===== config.mk =====
export PLATFORM = asap7
export DESIGN_NAME = rr_arbiter4_flat
export DESIGN_NICKNAME = d
export VERILOG_FILES = /design/src/rtl/rr_arbiter4_if.sv /design/src/rtl/rr_arbiter4.sv /design/src/flat_wrapper.sv
export SDC_FILE = /design/constraint.sdc
export NUM_CORES = 1
export LEC_CHECK = 0
export ABC_CLOCK_PERIOD_IN_PS = 461
export BUFFER_PORTS_ARGS = -buffer_cell BUFx4_ASAP7_75t_R
export CAP_MARGIN = 20
export CORE_MARGIN = 1
export CORE_UTILIZATION = 48
export CORNER = TC
export CTS_CLUSTER_DIAMETER = 30
export DETAILED_ROUTE_END_ITERATION = 12
export GPL_ROUTABILITY_DRIVEN = 0
export PLACE_DENSITY = 0.72
export SLEW_MARGIN = 25
export SYNTH_ARGS = -nofsm -noshare
export SYNTH_HDL_FRONTEND = slang
export SYNTH_SLANG_ARGS = --single-unit

===== constraint.sdc =====
# times in ps, capacitances in fF
create_clock -name clk -period 461 [get_ports clk]
set_clock_uncertainty 20 [all_clocks]
set_input_delay 69.15 -clock clk [delete_from_list [all_inputs] [get_ports clk]]
set_output_delay 69.15 -clock clk [all_outputs]
set_load 2 [all_outputs]

===== src/rtl/rr_arbiter4_if.sv =====
// Request/grant bundle between four requesters and the round-robin arbiter.
// The arbiter takes the slave side and the requesting units take the master side.
interface rr_arbiter4_if;
  logic [3:0] req;
  logic [1:0] grant_idx;
  logic [3:0] grant_n;
  logic       busy;
  logic       timeout;

  modport master (
    output req,
    input  grant_idx,
    input  grant_n,
    input  busy,
    input  timeout
  );

  modport slave (
    input  req,
    output grant_idx,
    output grant_n,
    output busy,
    output timeout
  );
endinterface


===== src/rtl/rr_arbiter4.sv =====
// Four-way round-robin arbiter with bounded tenure and registered active-low grant lines.
// A grant is held until the owner releases it or its tenure of MAX_HOLD cycles expires.
module rr_arbiter4 #(
  parameter int unsigned MAX_HOLD = 8,
  parameter int unsigned CNT_W    = 8
) (
  input  logic          clk,
  input  logic          rst_n,
  rr_arbiter4_if.slave  bus
);

  typedef enum logic [0:0] {
    IDLE  = 1'b0,
    OWNED = 1'b1
  } state_e;

  state_e           state_q, state_d;
  logic [1:0]       owner_q, owner_d;
  logic [1:0]       last_q, last_d;
  logic [CNT_W-1:0] cnt_q, cnt_d;
  logic [3:0]       grant_n_q, grant_n_d;
  logic             timeout_q, timeout_d;
  logic [3:0]       others_s;
  logic             expire_s;

  function automatic logic [3:0] onehot(input logic [1:0] idx);
    return 4'b0001 << idx;
  endfunction

  // Descending scan so the candidate closest to start is assigned last and wins.
  function automatic logic [1:0] rr_pick(input logic [3:0] req_v, input logic [1:0] start);
    logic [1:0] idx;
    logic [1:0] win;
    win = start;
    for (int k = 3; k >= 0; k--) begin
      idx = start + 2'(k);
      if (req_v[idx]) begin
        win = idx;
      end
    end
    return win;
  endfunction

  assign others_s = bus.req & ~onehot(owner_q);
  assign expire_s = (cnt_q == CNT_W'(MAX_HOLD - 1));

  // Next-state, tenure and grant decode for the IDLE/OWNED machine.
  always_comb begin
    state_d   = state_q;
    owner_d   = owner_q;
    last_d    = last_q;
    cnt_d     = cnt_q;
    timeout_d = 1'b0;
    case (state_q)
      IDLE: begin
        if (|bus.req) begin
          state_d = OWNED;
          owner_d = rr_pick(bus.req, last_q + 2'd1);
          last_d  = owner_d;
          cnt_d   = '0;
        end else begin
          state_d = IDLE;
        end
      end
      OWNED: begin
        if (!bus.req[owner_q]) begin
          // Voluntary release wins over a coincident expiry: never a timeout pulse.
          if (|others_s) begin
            owner_d = rr_pick(others_s, owner_q + 2'd1);
            last_d  = owner_d;
            cnt_d   = '0;
          end else begin
            state_d = IDLE;
          end
        end else if (expire_s) begin
          if (|others_s) begin
            owner_d   = rr_pick(others_s, owner_q + 2'd1);
            last_d    = owner_d;
            timeout_d = 1'b1;
          end else begin
            owner_d = owner_q;
          end
          cnt_d = '0;
        end else begin
          cnt_d = cnt_q + CNT_W'(1);
        end
      end
      default: begin
        state_d = IDLE;
      end
    endcase
    if (state_d == OWNED) begin
      grant_n_d = ~onehot(owner_d);
    end else begin
      grant_n_d = 4'b1111;
    end
  end

  // State and output registers with synchronous active-low reset.
  always_ff @(posedge clk) begin
    if (!rst_n) begin
      state_q   <= IDLE;
      owner_q   <= 2'b00;
      last_q    <= 2'b11;
      cnt_q     <= '0;
      grant_n_q <= 4'b1111;
      timeout_q <= 1'b0;
    end else begin
      state_q   <= state_d;
      owner_q   <= owner_d;
      last_q    <= last_d;
      cnt_q     <= cnt_d;
      grant_n_q <= grant_n_d;
      timeout_q <= timeout_d;
    end
  end

  assign bus.grant_idx = owner_q;
  assign bus.grant_n   = grant_n_q;
  assign bus.busy      = (state_q == OWNED);
  assign bus.timeout   = timeout_q;

endmodule


===== src/flat_wrapper.sv =====
// flat-port wrapper written by rule: the top's interface ports become plain ports
module rr_arbiter4_flat 
#(
  parameter int unsigned MAX_HOLD = 8,
  parameter int unsigned CNT_W    = 8
)
  (clk, rst_n, bus_req, bus_grant_idx, bus_grant_n, bus_busy, bus_timeout);
  rr_arbiter4_if bus_i ();
  input  logic clk;
  input  logic rst_n;
  input wire logic [$bits(bus_i.req)-1:0] bus_req;
  output wire logic [$bits(bus_i.grant_idx)-1:0] bus_grant_idx;
  output wire logic [$bits(bus_i.grant_n)-1:0] bus_grant_n;
  output wire logic [$bits(bus_i.busy)-1:0] bus_busy;
  output wire logic [$bits(bus_i.timeout)-1:0] bus_timeout;
  assign bus_i.req = bus_req;
  assign bus_grant_idx = bus_i.grant_idx;
  assign bus_grant_n = bus_i.grant_n;
  assign bus_busy = bus_i.busy;
  assign bus_timeout = bus_i.timeout;
  rr_arbiter4 #(.MAX_HOLD(MAX_HOLD), .CNT_W(CNT_W)) u_core (.clk(clk), .rst_n(rst_n), .bus(bus_i));
endmodule

==> impl_metrics.csv, run 1 <==
group,metric,value,unit
sta,relSlewSlack,70.17,%
power_and_ir_drop,pwr-share-clk,11.9,%
finish,mostFrequentLayoutCell,"DFFHQNx1",
grt,grt_first_pass_wirelength,539,um
finish,post-route-util,55.97,%
sta,tightest_slew,95.46,ps
worst_setup_path,path_max_fanout,11,
die,die-area,68.01,um2
routing,m2Wirelength,130,um
yosys,async_reset_ff_share,0,%
worst_hold_path,hp-class,"input port to flop",
sta,fmax,2.814,GHz
sta,rsz0062_at_grt,"no",
die,die_h,8.247,um
die,core,36.89,um2
routing,drt-pass1-iter-count,2,
finish,diodes,0,
worst_setup_path,crit_family,"simple AND/OR/NAND/NOR gates",
routing,antenna_left,0,
routing,dr.first_iter.drc_count,29,
routing,m3_length,153,um
routing,routedWlPerCell,1.545,um
finish,final_cell_mix,"18 x DFFHQNx1, 17 x INVx1, 13 x BUFx4",
worst_setup_path,cp.required,479,ps
die,io_pins,14,
grt,gr-usage-all-layers,6.086,%
routing,top_layer,"M5",
die,rows,22,
yosys,yosys_warnings,1,
clocking,cts_tree,"built",
worst_setup_path,critPathBufInv,1,
yosys,synthFlopType,"DFFHQNx1",
clocking,cts_buffers,3,
finish,final_nets,165,
sta,drv_slew,0,
yosys,synth_fp_nets,157,
clocking,cts_root_buf,"BUFx2",
worst_hold_path,min_path_cells,2,
yosys,synth_comb_area_leader,"compound AO/OA/AOI/OAI gates",
yosys,syn-cell-area,18.74,um2
sta,setup_viol,0,
worst_setup_path,critPathLaunchType,"flop",
routing,finalWirelength,312,um
power_and_ir_drop,p_seq_share,35.0,%
power_and_ir_drop,p_switching,0.08409,mW
clocking,clk_latency,46,ps
finish,areaGrowthSynthToFinish,10.20,%
routing,wl_m4,19,um
clocking,cts_buffer_depth,2,
run_status,outcome,"complete, no violations",
power_and_ir_drop,p_per_area,10370,nW/um2
worst_setup_path,crit_cells,5,
sta,min_period,355.4,ps
yosys,ys_seq_area_share,28.02,%
yosys,yosys.area_share.adder,0,%
power_and_ir_drop,power.internal,0.1301,mW
sta,fin_crit_sh,77.10,%
finish,drive_gt1_share,36.08,%
power_and_ir_drop,comb_power_share,53.1,%
clocking,clkTransAtPathRegs,33,ps
die,start_util,50.79,%
worst_setup_path,slowest_stage,"DFFHQNx1",
clocking,cts_num_sinks,18,
yosys,synth.distinct_cells,37,
clocking,holdBufCountCts,0,
grt,grt_pass1_vias,1295,
placed_design,dp_hpwl,239,um
grt,grt_overflow,0,
yosys,synth_cells,151,
worst_setup_path,critPathArrivalTime,373,ps
clocking,post_cts_resized,0,
sta,finalHoldViolations,0,
die,die_x,8.247,um
sta,hold-worst-slack,33.27,ps
routing,via_per_inst,6.629,
routing,drc_errors,0,
worst_setup_path,r2r_cells,5,
placed_design,dp_cells,198,
clocking,postCtsSetupRepairBufs,0,
power_and_ir_drop,p_leak,16.39,nW
worst_setup_path,path_cells,"INVx2 > OR5x1 > AO21x1 > NAND2x1 > AO211x2",
worst_setup_path,path_class,"flop to flop",
worst_setup_path,cpPeakStageDelay,94,ps
routing,vias,1339,
worst_setup_path,endpoint_kind,"flop",
flow_run,cap_violations,0,
clocking,htreeDepth,1,
placed_design,io_buffers,13,
yosys,syn_area_per_cell,0.1241,um2
yosys,yosys.area_share.simple,29.03,%
yosys,ys_seq_elements,18,
sta,tns,0,ps
finish,finalNonFillerCells,202,
grt,grt_max_degree,12,
power_and_ir_drop,peakVddDrop,1747,uV
yosys,synth-compound-area-share,31.21,%
power_and_ir_drop,p_sw_share,39.26,%
yosys,synth-xor-area-share,0.8560,%
final timing paths:
path	start	to	slack, ps
hold reg to reg	u_core.cnt_q[7]$_SDFFE_PN0P_	u_core.cnt_q[7]$_SDFFE_PN0P_	55
hold / removal	rst_n	u_core.cnt_q[6]$_SDFFE_PN0P_	33
setup / recovery	u_core.bus.grant_idx[0]$_SDFF_PN0_	u_core.bus.grant_n[2]$_SDFF_PN1_	106
setup reg to reg	u_core.bus.grant_idx[0]$_SDFF_PN0_	u_core.bus.grant_n[2]$_SDFF_PN1_	106
flip-flops by register name, indices dropped and copies added, names as in the netlist:
name                  cells
u_core.bus.grant_n        4
u_core.bus.grant_idx      2
u_core.last_q             2
u_core.bus.timeout        1
u_core.cnt_q              8
u_core.bus.busy           1
synthesized netlist by cell type (all sizes together), types with 3 or more instances:
cell type	count	share of area (%)
AND2	9	4.2
AND3	6	2.8
AO21	6	2.8
AO221	5	3.9
AOI21	7	4.4
BUF	10	5.5
DFFHQN	18	28
INV	21	5.4
NAND2	11	5.1
NOR2	5	2.3
NOR3	4	3.4
OA21	9	4.9
OA211	3	1.9
OR2	6	2.8
OR3	7	3.3
OR4	5	2.7
power groups by stage:
stage / clock (mW) / sequential, mW / combinational (mW)
global placement: 0 / 0.0769 / 0.113
floorplan: 0 / 0.0724 / 0.106
CTS: 0.0262 / 0.0749 / 0.114
global route: 0.0276 / 0.0759 / 0.119
finish: 0.0255 / 0.0749 / 0.114
detailed placement: 0 / 0.0770 / 0.113
per-stage QoR:
step | instance area [um2] | setup slack, ps | total power [mW]
final | 20.65 | 105.6 | 0.2142
after global placement | 20.31 | 108.9 | 0.1899
after floorplan | 18.74 | 133.5 | 0.1780
after CTS | 20.65 | 108.1 | 0.2149
after global routing | 20.65 | 97.04 | 0.2221
after detailed placement | 20.31 | 105.2 | 0.1902
layer usage:
| metal | track usage [%] | vias to the layer above |
|---|---|---|
| M1 | - | 549 |
| M2 | 13.27 | 722 |
| M3 | 12.17 | 60 |
| M4 | 1.720 | 8 |
| M5 | 2.448 | 0 |
| M6 | 0 | 0 |
| M7 | 0 | - |
logic make-up after synthesis:
family          count (synthesis)
compound gates                 44
flops                          18
simple gates                   57
xor+xnor                        1
buf+inv                        31
final cells by class:
class                      count  area (um2)
clock buffer                   4      0.3353
fill                         202       16.24
inverter                      21       1.006
multi-input combinational    102       11.45
sequential                    18       5.249
tap                           44       1.283
timing repair buffer          13       1.327
Note: power is estimated with default switching activity, not from simulation.
==> run 2: changes to the inputs <==
ABC_CLOCK_PERIOD_IN_PS = 370   (was 461)
clock period = 370 ps   (was 461 ps; I/O delays follow)
==> impl_metrics.csv, run 2 (synthesis results as in run 1) <==
group,metric,value,unit
routing,drt-pass1-iter-count,3,
placed_design,dp_hpwl,256.5,um
clocking,postCtsSetupRepairBufs,0,
finish,fillers,203,
finish,diodes,0,
clocking,htreeDepth,1,
grt,grt_overflow,0,
clocking,clkTransAtPathRegs,30,ps
finish,top_register,"u_core.cnt_q",
finish,drive_gt1_share,36.08,%
worst_hold_path,min_from,"rst_n",
clocking,cts_num_sinks,18,
clocking,cts_buffers,3,
routing,drc_errors,0,
worst_hold_path,min_path_cells,2,
worst_setup_path,cp.required,394,ps
worst_setup_path,timing.rr.end,"u_core.bus.grant_n[1]$_SDFF_PN1_",
grt,grt_first_pass_wirelength,554,um
die,die-area,68.01,um2
die,start_util,50.79,%
finish,post-route-util,55.89,%
die,core,36.89,um2
clocking,cts_root_buf,"BUFx2",
flow_run,cap_violations,0,
sta,tightest_slew,93.38,ps
routing,dr.first_iter.drc_count,22,
power_and_ir_drop,total_power,0.2624,mW
die,rows,22,
routing,antenna_left,0,
finish,finalNonFillerCells,202,
finish,multi_input_area,11.45,um2
routing,routedWlPerCell,1.634,um
sta,fin_crit_sh,92.04,%
clocking,holdBufCountCts,0,
sta,fmax,2.937,GHz
finish,final_cell_mix,"18 x DFFHQNx1, 17 x INVx1, 13 x BUFx4",
clocking,post_cts_resized,0,
power_and_ir_drop,p_per_area,12730,nW/um2
grt,gr-usage-all-layers,6.269,%
worst_setup_path,endpoint_kind,"flop",
worst_setup_path,r2r_cells,6,
worst_setup_path,path_class,"flop to flop",
die,io_pins,14,
sta,setup_viol,0,
worst_setup_path,path_max_fanout,7,
placed_design,io_buffers,13,
worst_setup_path,critPathLaunchType,"flop",
power_and_ir_drop,p_leak,16.44,nW
placed_design,dp_cells,199,
die,die_h,8.247,um
routing,finalWirelength,330,um
worst_hold_path,hp-class,"input port to flop",
routing,via_per_inst,6.683,
finish,regArea,5.249,um2
sta,min_period,340.5,ps
sta,rsz0062_at_grt,"no",
grt,grt_max_degree,12,
sta,tns,0,ps
finish,fin_area,20.62,um2
finish,largest_reg_flops,8,
worst_setup_path,r2r-start,"u_core.bus.grant_idx[1]$_SDFF_PN0_",
grt,grt_pass1_vias,1293,
power_and_ir_drop,peakVddDrop,2451,uV
worst_setup_path,critPathArrivalTime,365,ps
clocking,clk_latency,44,ps
worst_hold_path,hold_path_end,"u_core.cnt_q[7]$_SDFFE_PN0P_",
clocking,cts_buffer_depth,2,
sta,drv_slew,0,
die,die_x,8.247,um
worst_setup_path,ff2ff_setup_slack,29,ps
finish,final_nets,166,
routing,vias,1350,
sta,relSlewSlack,70.82,%
finish,areaGrowthSynthToFinish,10.04,%
run_status,outcome,"complete, no violations",
placed_design,placed_area,20.40,um2
finish,mostFrequentLayoutCell,"DFFHQNx1",
clocking,cts_tree,"built",
sta,finalHoldViolations,0,
-- run 2: per-layer routing --
metal / track usage [%] / part of all wire (%) / vias to the layer above / routed length [um]
M5: 2.255 / 2.4 / 0 / 8
M7: 0 / 0 / - / 0
M1: - / - / 550 / -
M4: 1.781 / 7.3 / 8 / 24
M2: 12.71 / 38 / 726 / 125
M6: 0 / 0 / 0 / 0
M3: 13.55 / 52 / 66 / 171
-- run 2: how the worst max path moves through the flow --
stage          slack, ps                               end  cells after the start                          startpoint
3_5_place_dp          36  u_core.bus.grant_n[1]$_SDFF_PN1_                      6  u_core.bus.grant_idx[1]$_SDFF_PN0_
5_1_grt               24      u_core.cnt_q[4]$_SDFFE_PN0P_                      7  u_core.bus.grant_idx[0]$_SDFF_PN0_
6_report              29  u_core.bus.grant_n[1]$_SDFF_PN1_                      6  u_core.bus.grant_idx[1]$_SDFF_PN0_
3_3_place_gp          36  u_core.bus.grant_n[1]$_SDFF_PN1_                      6  u_core.bus.grant_idx[1]$_SDFF_PN0_
4_1_cts               32  u_core.bus.grant_n[1]$_SDFF_PN1_                      6  u_core.bus.grant_idx[1]$_SDFF_PN0_
2_1_floorplan         43  u_core.bus.grant_n[1]$_SDFF_PN1_                      7  u_core.bus.grant_idx[1]$_SDFF_PN0_
-- run 2: critical path, cell delays in order (launching register included) --
cell      delay, ps
DFFHQNx1         86
INVx4            22
OA211x2          55
OR3x1            32
AO32x2           46
AO221x1          37
OR4x1            39
-- run 2: area by class of cell --
| type | instances | area share, % |
|---|---|---|
| Multi-Input combinational cell | 102 | 55.52 |
| Sequential cell | 18 | 25.46 |
| Timing Repair Buffer | 14 | 6.860 |
| Tap cell | 44 | 6.223 |
| Inverter | 21 | 4.880 |
| Clock buffer | 3 | 1.061 |
-- run 2: through the flow --
stage / setup slack [ps] / hold WS (ps)
after floorplan: 43.34 / 52.03
after global placement: 35.53 / 56.35
after detailed placement: 36.09 / 58.16
after CTS: 32.49 / 22.80
after global routing: 24.30 / 21.61
final: 29.46 / 22.43
-- run 2: report_power, final --
group	leakage, nW	internal (mW)	switching [mW]	total (mW)
Combinational	12.3	0.0718	0.0716	0.143
Sequential	3.97	0.0777	0.0160	0.0937
Clock	0.205	0.00849	0.0168	0.0253
Total	16.4	0.158	0.104	0.262
==> run 3: changes to the inputs <==
BUFFER_PORTS_ARGS = -buffer_cell BUFx2_ASAP7_75t_R   (was -buffer_cell BUFx4_ASAP7_75t_R)
CORE_UTILIZATION = 59   (was 48)
PLACE_DENSITY = 0.84   (was 0.72)
==> impl_metrics.csv, run 3 (synthesis results as in run 1) <==
group,metric,value,unit
run_status,outcome,"complete, no violations",
finish,areaGrowthSynthToFinish,8.017,%
die,die_h,7.635,um
finish,mostFrequentLayoutCell,"DFFHQNx1",
finish,top_register,"u_core.cnt_q",
sta,tns,0,ps
worst_setup_path,ff2ff_setup_slack,38,ps
finish,final_cell_mix,"18 x DFFHQNx1, 17 x INVx1, 16 x BUFx2",
grt,gr-usage-all-layers,6.983,%
routing,drc_errors,0,
worst_setup_path,path_max_fanout,11,
power_and_ir_drop,p_leak,15.69,nW
sta,rsz0062_at_grt,"no",
sta,fin_crit_sh,89.61,%
placed_design,dp_hpwl,246.2,um
worst_setup_path,crit_cells,6,
worst_setup_path,slowest_stage,"DFFHQNx1",
die,core,30.03,um2
worst_hold_path,min_path_cells,2,
grt,grt_first_pass_wirelength,547,um
clocking,clk_latency,46,ps
clocking,cts_root_buf,"BUFx2",
clocking,cts_buffer_depth,2,
power_and_ir_drop,total_power,0.2643,mW
power_and_ir_drop,p_per_area,13060,nW/um2
routing,via_per_inst,6.809,
grt,grt_max_degree,12,
worst_setup_path,timing.rr.end,"u_core.bus.grant_n[1]$_SDFF_PN1_",
sta,finalHoldViolations,0,
sta,fmax,3.016,GHz
worst_setup_path,cpPeakStageDelay,95,ps
flow_run,cap_violations,0,
die,start_util,62.38,%
worst_setup_path,path_class,"flop to flop",
worst_hold_path,hp-class,"input port to flop",
die,die_x,7.635,um
sta,tightest_slew,92.90,ps
die,die-area,58.29,um2
clocking,postCtsSetupRepairBufs,0,
worst_setup_path,r2r-start,"u_core.bus.grant_idx[0]$_SDFF_PN0_",
worst_hold_path,hold_path_end,"u_core.cnt_q[6]$_SDFFE_PN0P_",
worst_setup_path,critPathArrivalTime,359,ps
routing,dr.first_iter.drc_count,58,
worst_setup_path,critPathLaunchType,"flop",
grt,grt_overflow,0,
power_and_ir_drop,peakVddDrop,7624,uV
finish,final_nets,166,
clocking,htreeDepth,1,
sta,min_period,331.5,ps
clocking,cts_num_sinks,18,
die,io_pins,14,
grt,grt_pass1_vias,1268,
clocking,holdBufCountCts,0,
routing,vias,1355,
worst_setup_path,r2r_cells,6,
clocking,clkTransAtPathRegs,34,ps
finish,drive_gt1_share,36.48,%
worst_setup_path,endpoint_kind,"flop",
routing,antenna_left,0,
worst_setup_path,path_cells,"NAND2x1 > OA211x2 > OR3x1 > AO32x2 > AO221x1 > OR4x1",
clocking,cts_tree,"built",
routing,drt-pass1-iter-count,3,
clocking,cts_buffers,3,
sta,setup_viol,0,
sta,relSlewSlack,70.97,%
routing,finalWirelength,315,um
worst_setup_path,critPathBufInv,0,
placed_design,io_buffers,13,
finish,largest_reg_flops,8,
routing,routedWlPerCell,1.583,um
sta,drv_slew,0,
worst_setup_path,cp.required,397,ps
worst_setup_path,crit_family,"compound AO/OA/AOI/OAI gates",
clocking,post_cts_resized,0,
worst_hold_path,min_from,"rst_n",
die,rows,20,
finish,diodes,0,
-- run 3: changes by cell type in the layout (fill, tap and decap cells not counted), sizes merged --
cell  delta
BUF      +1
-- run 3: cell type report --
class	count	area [um2]
fillers	158	9.798
clock buffers	4	0.3353
flip-flops and latches	18	5.249
well taps	40	1.166
inverters	21	1.006
multi-input cells	102	11.45
repair buffers	14	1.035
-- run 3: where the power goes --
group          switching, mW  internal [mW]
Combinational         0.0722         0.0667
Clock                 0.0189         0.0133
Sequential            0.0154         0.0776
-- run 3: metrics by stage --
stage	hold WS, ps	area (um2)	cells	worst slack [ps]	utilization [%]
after detailed placement	56.00	19.90	195	41.06	66.26
after CTS	19.16	20.24	199	39.19	67.38
after floorplan	52.03	18.74	151	43.34	-
after global placement	56.17	19.90	195	45.40	66.26
after global routing	18.38	20.24	199	31.40	67.38
final	18.84	20.24	199	38.46	67.38
-- run 3: routing by layer --
metal | vias up | global-route usage [%] | wire length (um)
M7 | - | 0 | 0
M6 | 0 | 0 | 0
M5 | 0 | 1.659 | 5
M4 | 10 | 2.120 | 34
M3 | 82 | 13.65 | 156
M2 | 712 | 16.60 | 119
M1 | 551 | - | -
-- run 3: worst max path at each step --
stage / from / endpoint / slack [ps]
floorplan: u_core.bus.grant_idx[1]$_SDFF_PN0_ / u_core.bus.grant_n[1]$_SDFF_PN1_ / 43
global placement: u_core.bus.grant_idx[0]$_SDFF_PN0_ / u_core.bus.grant_n[1]$_SDFF_PN1_ / 45
detailed placement: u_core.bus.grant_idx[0]$_SDFF_PN0_ / u_core.bus.grant_n[1]$_SDFF_PN1_ / 41
CTS: u_core.bus.grant_idx[0]$_SDFF_PN0_ / u_core.bus.grant_n[1]$_SDFF_PN1_ / 39
global route: u_core.bus.grant_idx[0]$_SDFF_PN0_ / u_core.bus.grant_n[1]$_SDFF_PN1_ / 31
finish: u_core.bus.grant_idx[0]$_SDFF_PN0_ / u_core.bus.grant_n[1]$_SDFF_PN1_ / 38
